--- config.mk ---
export PLATFORM = ihp-sg13g2
export DESIGN_NAME = vga_timing_gen
export DESIGN_NICKNAME = d
export VERILOG_FILES = /design/src/rtl/vga_timing_gen.sv
export SDC_FILE = /design/constraint.sdc
export NUM_CORES = 1
export LEC_CHECK = 0
export BUFFER_PORTS_ARGS = -buffer_cell sg13g2_buf_2
export CORE_MARGIN = 20
export CORE_UTILIZATION = 57
export DETAILED_ROUTE_END_ITERATION = 8
export PLACE_DENSITY = 0.82
export SLEW_MARGIN = 15
export SYNTH_ARGS = -nofsm -noshare
export SYNTH_HDL_FRONTEND = slang
export SYNTH_SLANG_ARGS = --single-unit
--- constraint.sdc ---
create_clock -name clk_in -period 1.9 [get_ports clk_in]
set_input_delay 0.285 -clock clk_in [delete_from_list [all_inputs] [get_ports clk_in]]
set_output_delay 0.285 -clock clk_in [all_outputs]
set_load 0.02 [all_outputs]
--- src/rtl/vga_timing_gen.sv ---
// Parametrised VGA/SVGA raster timing generator with pixel enable, blanking and start strobes.
// Optional genlock to an external active-low vsync is built when VGA_GENLOCK_EN is defined.
module vga_timing_gen #(
  parameter int unsigned CNT_W      = 11,
  parameter int unsigned H_ACTIVE   = 800,
  parameter int unsigned H_FP       = 56,
  parameter int unsigned H_SYNC     = 120,
  parameter int unsigned H_BP       = 64,
  parameter int unsigned V_ACTIVE   = 600,
  parameter int unsigned V_FP       = 37,
  parameter int unsigned V_SYNC     = 6,
  parameter int unsigned V_BP       = 23,
  parameter bit          H_SYNC_POL = 1'b1,
  parameter bit          V_SYNC_POL = 1'b1
) (
  input  logic             clk_in,
  input  logic             rst_n_in,
  input  logic             pix_en_in,
`ifdef VGA_GENLOCK_EN
  input  logic             ext_vsync_n_in,
  output logic             locked_out,
`endif
  output logic             h_sync_out,
  output logic             v_sync_out,
  output logic             active_out,
  output logic [CNT_W-1:0] pix_x,
  output logic [CNT_W-1:0] pix_y,
  output logic             line_start_out,
  output logic             frame_start_out
);

  localparam int unsigned H_TOTAL = H_ACTIVE + H_FP + H_SYNC + H_BP;
  localparam int unsigned V_TOTAL = V_ACTIVE + V_FP + V_SYNC + V_BP;

  localparam logic [CNT_W-1:0] H_MAX = CNT_W'(H_TOTAL - 1);
  localparam logic [CNT_W-1:0] V_MAX = CNT_W'(V_TOTAL - 1);
  localparam logic [CNT_W-1:0] H_ACT = CNT_W'(H_ACTIVE);
  localparam logic [CNT_W-1:0] V_ACT = CNT_W'(V_ACTIVE);
  localparam logic [CNT_W-1:0] H_SS  = CNT_W'(H_ACTIVE + H_FP);
  localparam logic [CNT_W-1:0] H_SE  = CNT_W'(H_ACTIVE + H_FP + H_SYNC);
  localparam logic [CNT_W-1:0] V_SS  = CNT_W'(V_ACTIVE + V_FP);
  localparam logic [CNT_W-1:0] V_SE  = CNT_W'(V_ACTIVE + V_FP + V_SYNC);

  logic [CNT_W-1:0] x_q, x_d, y_q, y_d;
  logic [CNT_W-1:0] x_nxt, y_nxt;
  logic             hs_q, hs_d, vs_q, vs_d, act_q, act_d, ls_q, ls_d, fs_q, fs_d;

`ifdef VGA_GENLOCK_EN
  logic sync1_q, sync2_q, sync3_q, pend_q, pend_d, locked_q, locked_d;
  logic fall_c;
`endif

  // Next raster position, then decode every output from that same position
  always_comb begin
    x_nxt = (x_q >= H_MAX) ? '0 : x_q + CNT_W'(1);
    y_nxt = y_q;
    if (x_q >= H_MAX) begin
      y_nxt = (y_q >= V_MAX) ? '0 : y_q + CNT_W'(1);
    end

`ifdef VGA_GENLOCK_EN
    fall_c   = sync3_q & ~sync2_q;
    pend_d   = pend_q | fall_c;
    locked_d = locked_q;
    if (pix_en_in && (pend_q || fall_c)) begin
      pend_d = 1'b0;
      if ((x_nxt == '0) && (y_nxt == V_SS)) begin
        locked_d = 1'b1;
      end else begin
        x_nxt    = '0;
        y_nxt    = V_SS;
        locked_d = 1'b0;
      end
    end
`endif

    x_d   = x_q;
    y_d   = y_q;
    hs_d  = hs_q;
    vs_d  = vs_q;
    act_d = act_q;
    ls_d  = 1'b0;
    fs_d  = 1'b0;
    if (pix_en_in) begin
      x_d   = x_nxt;
      y_d   = y_nxt;
      hs_d  = ((x_nxt >= H_SS) && (x_nxt < H_SE)) ? H_SYNC_POL : ~H_SYNC_POL;
      vs_d  = ((y_nxt >= V_SS) && (y_nxt < V_SE)) ? V_SYNC_POL : ~V_SYNC_POL;
      act_d = (x_nxt < H_ACT) && (y_nxt < V_ACT);
      ls_d  = (x_nxt == '0);
      fs_d  = (x_nxt == '0) && (y_nxt == '0);
    end
  end

  always_ff @(posedge clk_in or negedge rst_n_in) begin
    if (!rst_n_in) begin
      x_q   <= H_MAX;
      y_q   <= V_MAX;
      hs_q  <= ~H_SYNC_POL;
      vs_q  <= ~V_SYNC_POL;
      act_q <= 1'b0;
      ls_q  <= 1'b0;
      fs_q  <= 1'b0;
    end else begin
      x_q   <= x_d;
      y_q   <= y_d;
      hs_q  <= hs_d;
      vs_q  <= vs_d;
      act_q <= act_d;
      ls_q  <= ls_d;
      fs_q  <= fs_d;
    end
  end

`ifdef VGA_GENLOCK_EN
  // Two-flop synchroniser plus one history flop for falling-edge detection
  always_ff @(posedge clk_in or negedge rst_n_in) begin
    if (!rst_n_in) begin
      sync1_q  <= 1'b1;
      sync2_q  <= 1'b1;
      sync3_q  <= 1'b1;
      pend_q   <= 1'b0;
      locked_q <= 1'b0;
    end else begin
      sync1_q  <= ext_vsync_n_in;
      sync2_q  <= sync1_q;
      sync3_q  <= sync2_q;
      pend_q   <= pend_d;
      locked_q <= locked_d;
    end
  end

  assign locked_out = locked_q;
`endif

  assign pix_x           = x_q;
  assign pix_y           = y_q;
  assign h_sync_out      = hs_q;
  assign v_sync_out      = vs_q;
  assign active_out      = act_q;
  assign line_start_out  = ls_q;
  assign frame_start_out = fs_q;

endmodule

Word-level counts from Yosys, hierarchy flattened
Cells that the tools add are included.
Word-level totals
  register bits after elaboration: 27
  bits of input ports: 3
  output and inout bits: 27
  word-level logic and storage cells: 30
Cells by class
  add/sub/neg operators: 2
  magnitude comparators: 8
  multiplexer cells: 7
  reductions and logical operators: 6
Operators with widths (count)
  11-bit by 10-bit < comparator with 1-bit output (second input constant): 4
  11-bit by 10-bit greater-or-equal comparator with 1-bit output (second input constant): 3
  11-bit 2-to-1 mux: 3
  11-bit by 1-bit adder with 11-bit output (second input constant): 2
  11-bit logical NOT: 2
  11-bit greater-or-equal comparator (second input constant): 1
  1-bit logical AND: 4
  1-bit 2-to-1 mux: 4

Logic depth before layout (Yosys ltp)
Gate-level depths: netlist of the first run.
  depth after elaboration: 6
  mapped depth: 8
  depth with buffers taken out: 6

Least setup slack after synthesis of the first run
OpenSTA, ideal clock, no wires.
  path kind: register to register
  start: register x_q[7] (netlist: pix_x[7])
  end: register vs_q (netlist: v_sync_out)
  library setup time: 0.138 ns
  arrival: 1.243 ns
  data required time: 1.762 ns
  slack: 0.519 ns
  stages on the path, launching flop included: 8
  buffers on the path: 1
  period minus slack after synthesis: 1.381 ns
  cell sequence: dfrbpq_1 > buf_2 > or4_1 > or3_2 > nand2_2 > o21ai_1 > nand3b_1 > a221oi_1
On the way
  word-level cells in the longest chain between the ends: 5
  elaborated cells between the ends (all ways): 6
  classes of those cells: 3 x order compare; 2 x mux; 1 x reduce/logical
RTL lines
  start, declared: RTL line 44  | logic [CNT_W-1:0] x_q, x_d, y_q, y_d;
  start signal, assigned: RTL line 97  | x_q <= H_MAX;
  start signal, assigned: RTL line 105  | x_q <= x_d;
  11-bit greater-or-equal comparator (*): RTL line 57  | if (x_q >= H_MAX) begin
  11-bit 2-to-1 mux (*): RTL line 57
  11-bit by 10-bit greater-or-equal comparator with 1-bit output or 11-bit by 10-bit < comparator with 1-bit output (tied branches): RTL line 88  | vs_d = ((y_nxt >= V_SS) && (y_nxt < V_SE)) ? V_SYNC_POL : ~V_SYNC_POL;
  1-bit logical AND (*): RTL line 88
  1-bit 2-to-1 mux (*): RTL line 88
  end signal, assigned: RTL line 100  | vs_q <= ~V_SYNC_POL;
  end signal, assigned: RTL line 108  | vs_q <= vs_d;
  end, declared: RTL line 46  | logic hs_q, hs_d, vs_q, vs_d, act_q, act_d, ls_q, ls_d, fs_q, fs_d;
Mark *: on every way between the ends. The rest lies on a longest branch, timed or not.
A chain may end at the register's enable or synchronous reset.

Worst setup path in the final report of the first run
  start: register y_q[2] (netlist: pix_y[2])
  end: register vs_q (netlist: v_sync_out)
On the way
  word-level cells in the longest chain between the ends: 6
  elaborated cells between the ends (all ways): 8
  classes of those cells: 1 x add/sub; 3 x order compare; 3 x mux; 1 x reduce/logical
RTL lines
  start, declared: RTL line 44
  start signal, assigned: RTL line 106  | y_q <= y_d;
  11-bit by 1-bit adder with 11-bit output or 11-bit by 10-bit greater-or-equal comparator with 1-bit output (tied branches): RTL line 58  | y_nxt = (y_q >= V_MAX) ? '0 : y_q + CNT_W'(1);
  11-bit 2-to-1 mux: RTL line 58
  11-bit 2-to-1 mux (*): RTL line 57
  11-bit by 10-bit greater-or-equal comparator with 1-bit output or 11-bit by 10-bit < comparator with 1-bit output (tied branches): RTL line 88
  1-bit logical AND (*): RTL line 88
  1-bit 2-to-1 mux (*): RTL line 88
Marks and branches as above.

==> run_results.csv, run 1 <==
group,metric,value,unit
sta,worst_pin_slew,0.376,ns
routing,drt_iter0_markers,92,
critical_path,path_cells,"nor2b_1 > nand4_1 > nor3_1 > mux2_1 > nand3b_1 > a221oi_1",
layout,fillers,258,
routing,ant_nets,0,
routing,wl,6090,um
die,pin_count,30,
logic_synthesis,syn-num-nets,216,
worst_hold_path,hold_class,"in -> reg",
routing,highest_layer,"Metal4",
placed_design,place_area,3400,um2
routing,metal3_length,2820,um
placed_design,hpwl,4800,um
cts,cts_hold_buf,0,
cts,cts_setup_buffers,0,
sta,hold_violations,0,
routing,vias,1661,
grt,grt.total_usage,6.93,%
grt,grt_max_degree,9,
cts,clkTransAtPathRegs,0.05,ns
routing,vias_per_cell,6.39,
die,die_area,12800,um2
logic_synthesis,yosys_warnings,1,
sta,clock_skew,0.00596,ns
logic_synthesis,syn_area_per_cell,14.3,um2
layout,utilization,70.1,%
logic_synthesis,ys_ff_latch,27,
grt,grt_pass1_wl,9830,um
sta,finalCriticalPeriod,1.50,ns
pwr,vdd_drop_max,4.00,mV
cts,cts_tree,"done",
critical_path,worstPathArrival,1.56,ns
die,die_height,113,um
outcome,status,"complete, no violations",
sta,rsz0062_at_grt,"no",
routing,dr.pass1.iters,4,
sta,tns,0,ns
pwr,p_leak,106,nW
layout,finish.instance_area,3480,um2
cts,h-tree-depth,2,
cts,cts_resized,0,
layout,area_growth,14.0,%
grt,antenna_found_initial,0,
routing,wl_per_cell,23.4,um
critical_path,cp_slowest_cell,"nand4_1",
critical_path,cp.required,1.96,ns
critical_path,critPathKind,"reg -> reg",
placed_design,portBuffers,29,
logic_synthesis,yosysSeqAreaShare,43.3,%
critical_path,end_kind,"flop",
logic_synthesis,synth.distinct_cells,30,
logic_synthesis,synthesis.area,3050,um2
cts,clock_tree.root_cell,"buf_4",
cts,cts_buffer_depth,2,
flow_run,maxCapViolCount,0,
cts,cts_sinks,27,
die,design.core.area,4960,um2
sta,drv_fanout,0,
layout,fin_nets,264,
routing,dr_wl_metal4,244,um
layout,drive_above_1_share,15.4,%
layout,n_antenna_cell,0,
die,start_util,61.5,%
sta,final.period_utilization,79.0,%
grt,grt_pass1_vias,1664,
cts,numCtsBuffers,5,
critical_path,startpoint_type,"flop",
critical_path,slowest_delay,0.28,ns
die,die_w,113,um
grt,grt-ovfl-total,0,
critical_path,r2r_slack,0.40,ns
critical_path,critPathMaxFanout,8,
sta,maxSlewViolCount,0,
die,n_tap_cell,0,
cts,worstSkewPairLatency,0.20,ns
sta,relSlewSlack,85.0,%
layout,final_cell_mix,"o21ai_1 (36), buf_2 (29), dfrbpq_1 (27)",
routing,post-route-drc-count,0,
sta,hold_ws,0.295,ns
logic_synthesis,synth_cells,213,
layout,final_common_cell,"o21ai_1",
sta,fmax,0.666,GHz
pwr,p_per_area,405,nW/um2
placed_design,gp_routability_congestion,0.490,
sta,setup_viol,0,
die,num_rows,18,
routing,wl_metal2,3020,um
power by group:
group          switching [mW]  internal (mW)
Sequential             0.0654          0.843
Clock                   0.113         0.0988
Combinational           0.177          0.112
per-layer routing:
metal,GRT usage [%],vias to the layer above
Metal3,11.5,51
Metal4,0,0
Metal1,-,879
Metal2,16.9,731
Metal5,0,-
area by class of cell:
cell class / count / area [um2] / share of cell area (%)
clock buffer: 5 / 72.6 / 2.09
clock inverter: 1 / 5.44 / 0.156
inverter: 20 / 109 / 3.13
multi-input combinational: 160 / 1570 / 45.3
sequential: 27 / 1320 / 38.0
timing repair buffer: 47 / 394 / 11.3
through the flow:
stage	power (mW)	std cells	worst slack (ns)
global route	1.48	260	0.295
detailed placement	1.21	254	0.438
CTS	1.42	260	0.430
floorplan	1.09	213	0.519
finish	1.41	260	0.398
global placement	1.20	254	0.502
cells by family after synthesis:
kind of cell | synth area share [%]
AO/OA/AOI/OAI | 20.6
XOR/XNOR | 0.951
buffers and inverters | 5.05
flip-flops | 43.3
multiplexers | 1.78
AND/OR/NAND/NOR | 28.2
critical path: cells and delay by family (launching register included):
kind / cells / cell delay [ns]
compound gates: 1 / 0.15
mux: 1 / 0.15
simple gates: 4 / 0.79
flops: 1 / 0.27
cell usage after synthesis:
library cell,count,share of area [%]
nor3_2,1,0.54
nand2b_1,3,0.89
nand3_1,10,3.0
nand2_1,19,4.5
and4_1,2,0.95
nor2_2,2,0.71
nor4_1,9,3.2
xnor2_1,2,0.95
or3_1,2,0.83
or2_1,3,0.89
and2_1,4,1.2
nor2_1,14,3.3
nand2_2,1,0.36
mux2_1,3,1.8
a22oi_1,5,1.8
inv_1,20,3.6
buf_1,5,1.2
nor4_2,1,0.71
or4_1,2,0.95
nand4_1,3,1.1
a21o_1,5,2.1
buf_2,1,0.30
a21oi_1,14,4.2
o21ai_1,36,11
nand3b_1,4,1.7
a221oi_1,4,1.9
or3_2,1,0.48
nor3_1,5,1.5
nor2b_1,5,1.5
dfrbpq_1,27,43
final timing paths:
check	startpoint	end	depth (start not counted)
worst max register to register	pix_y[2]	v_sync_out	6
worst max-delay path	pix_y[2]	v_sync_out	6
worst min-delay path	pix_en_in	pix_y[5]	2
max in group asynchronous	rst_n_in	pix_y[10]	2
worst min register to register	active_out	active_out	2
min in group asynchronous	rst_n_in	pix_y[3]	1
registers in the layout (all words and copies together) (netlist names):
name             count
pix_x               11
v_sync_out           1
h_sync_out           1
line_start_out       1
frame_start_out      1
pix_y               11
active_out           1
No activity file was read; power rests on OpenSTA's default activity.
==> run 2: changes to the inputs <==
==> constraint.sdc (replaced) <==
create_clock -name clk_in -period 1.4 [get_ports clk_in]
set_input_delay 0.21 -clock clk_in [delete_from_list [all_inputs] [get_ports clk_in]]
set_output_delay 0.21 -clock clk_in [all_outputs]
set_load 0.02 [all_outputs]
==> run_results.csv, run 2 (synthesis results as in run 1) <==
group,metric,value,unit
outcome,status,"complete, no violations",
placed_design,dp_cells,276,
routing,drt_iter0_markers,154,
placed_design,hpwl,5160,um
die,die_area,12800,um2
sta,clock_skew,0.00315,ns
routing,post-route-drc-count,0,
sta,setup_viol,0,
worst_hold_path,hold_class,"in -> async",
layout,fillers,235,
die,num_rows,18,
grt,antenna_found_initial,0,
grt,grt_pass1_vias,1724,
cts,cts_tree,"done",
pwr,p_leak,97.4,nW
critical_path,startpoint_type,"flop",
placed_design,gp_routability_congestion,0.492,
sta,worst_slack,0.0384,ns
layout,final_common_cell,"buf_1",
sta,finalCriticalPeriod,1.36,ns
layout,n_antenna_cell,0,
grt,grt_pass1_wl,10500,um
routing,wl,6710,um
sta,worst_pin_slew,0.211,ns
pwr,vdd_drop_max,9.25,mV
routing,ant_nets,0,
sta,maxSlewViolCount,0,
cts,clkTransAtPathRegs,0.05,ns
die,pin_count,30,
layout,drive_above_1_share,15.2,%
sta,final.period_utilization,97.3,%
critical_path,startpoint,"pix_x[8]",
critical_path,end_kind,"flop",
die,n_tap_cell,0,
cts,cts_sinks,27,
cts,cts_buffer_depth,2,
cts,numCtsBuffers,5,
critical_path,critPathMaxFanout,6,
routing,vias,1840,
sta,fmax,0.734,GHz
sta,relSlewSlack,91.6,%
critical_path,critPathKind,"reg -> reg",
layout,fin_cells,289,
die,start_util,61.5,%
grt,grt.total_usage,7.30,%
grt,grt_max_degree,9,
critical_path,worstPathArrival,1.42,ns
cts,h-tree-depth,2,
sta,drv_fanout,0,
grt,grt-ovfl-total,0,
cts,cts_hold_buf,0,
placed_design,pre_cts_slack,0.0383,ns
layout,final_cell_mix,"buf_1 (43), o21ai_1 (36), buf_2 (32)",
die,die_height,113,um
critical_path,cp.required,1.46,ns
layout,utilization,74.6,%
routing,dr.pass1.iters,4,
pwr,p_per_area,530,nW/um2
die,die_w,113,um
routing,wl_per_cell,23.2,um
critical_path,r2r-start,"pix_x[8]",
cts,worstSkewPairLatency,0.20,ns
die,design.core.area,4960,um2
routing,vias_per_cell,6.37,
sta,hold_violations,0,
layout,area_growth,21.3,%
cts,clock_tree.root_cell,"buf_4",
placed_design,portBuffers,29,
flow_run,maxCapViolCount,0,
layout,fin_nets,293,
==> run 2: changes by cell type in the layout (fill, tap and decap cells not counted), sizes merged <==
cell,delta
buf,+29
==> run 2: cell type report <==
cell class / instances / area [um2] / share of cell area (%)
Multi-Input combinational cell: 160 / 1570 / 42.5
Clock buffer: 5 / 72.6 / 1.96
Timing Repair Buffer: 76 / 617 / 16.7
Clock inverter: 1 / 5.44 / 0.147
Inverter: 20 / 109 / 2.94
Sequential cell: 27 / 1320 / 35.7
==> run 2: path summary, 6_finish.rpt <==
path,to,slack (ns),depth (start not counted)
max reg2reg,v_sync_out,0.04,8
min in group clk_in,active_out,0.27,3
max in group asynchronous,pix_y[9],0.87,2
max,v_sync_out,0.04,8
min,pix_y[4],0.25,1
min reg2reg,active_out,0.29,2
==> run 2: repair_timing <==
item / in CTS / in global routing
setup buffers: 0 / 7
gates resized for setup: 0 / 3
setup endpoints to repair: 0 / 9
==> run 2: where the power goes <==
part / internal (mW) / total (mW) / switching, mW
registers: 1.14 / 1.18 / 0.0350
clock network: 0.134 / 0.288 / 0.154
logic: 0.184 / 0.495 / 0.311
total: 1.46 / 1.96 / 0.500
==> run 2: critical path: stages (launching register included) <==
cell	delay [ns]
dfrbpq_1	0.18
or4_1	0.24
buf_1	0.09
nor3_2	0.11
buf_2	0.14
nor3_1	0.07
mux2_1	0.15
nand3b_1	0.09
a221oi_1	0.15
==> run 2: metal layers <==
layer   track usage [%]  vias up  wire (um)
Metal4                0        2        466
Metal3             11.6       77       3010
Metal5                0        -          6
Metal2             18.5      824       3230
Metal1                -      937          -
==> run 2: per-stage QoR <==
stage / instance area [um2] / power, mW / setup TNS [ns] / hold WS, ns
after floorplan: 3050 / 1.49 / 0 / 0.288
after detailed placement: 3560 / 1.68 / 0 / 0.280
after global routing: 3700 / 2.06 / -0.0371 / 0.234
final: 3700 / 1.96 / 0 / 0.245
after global placement: 3560 / 1.67 / 0 / 0.278
after CTS: 3640 / 1.97 / 0 / 0.232
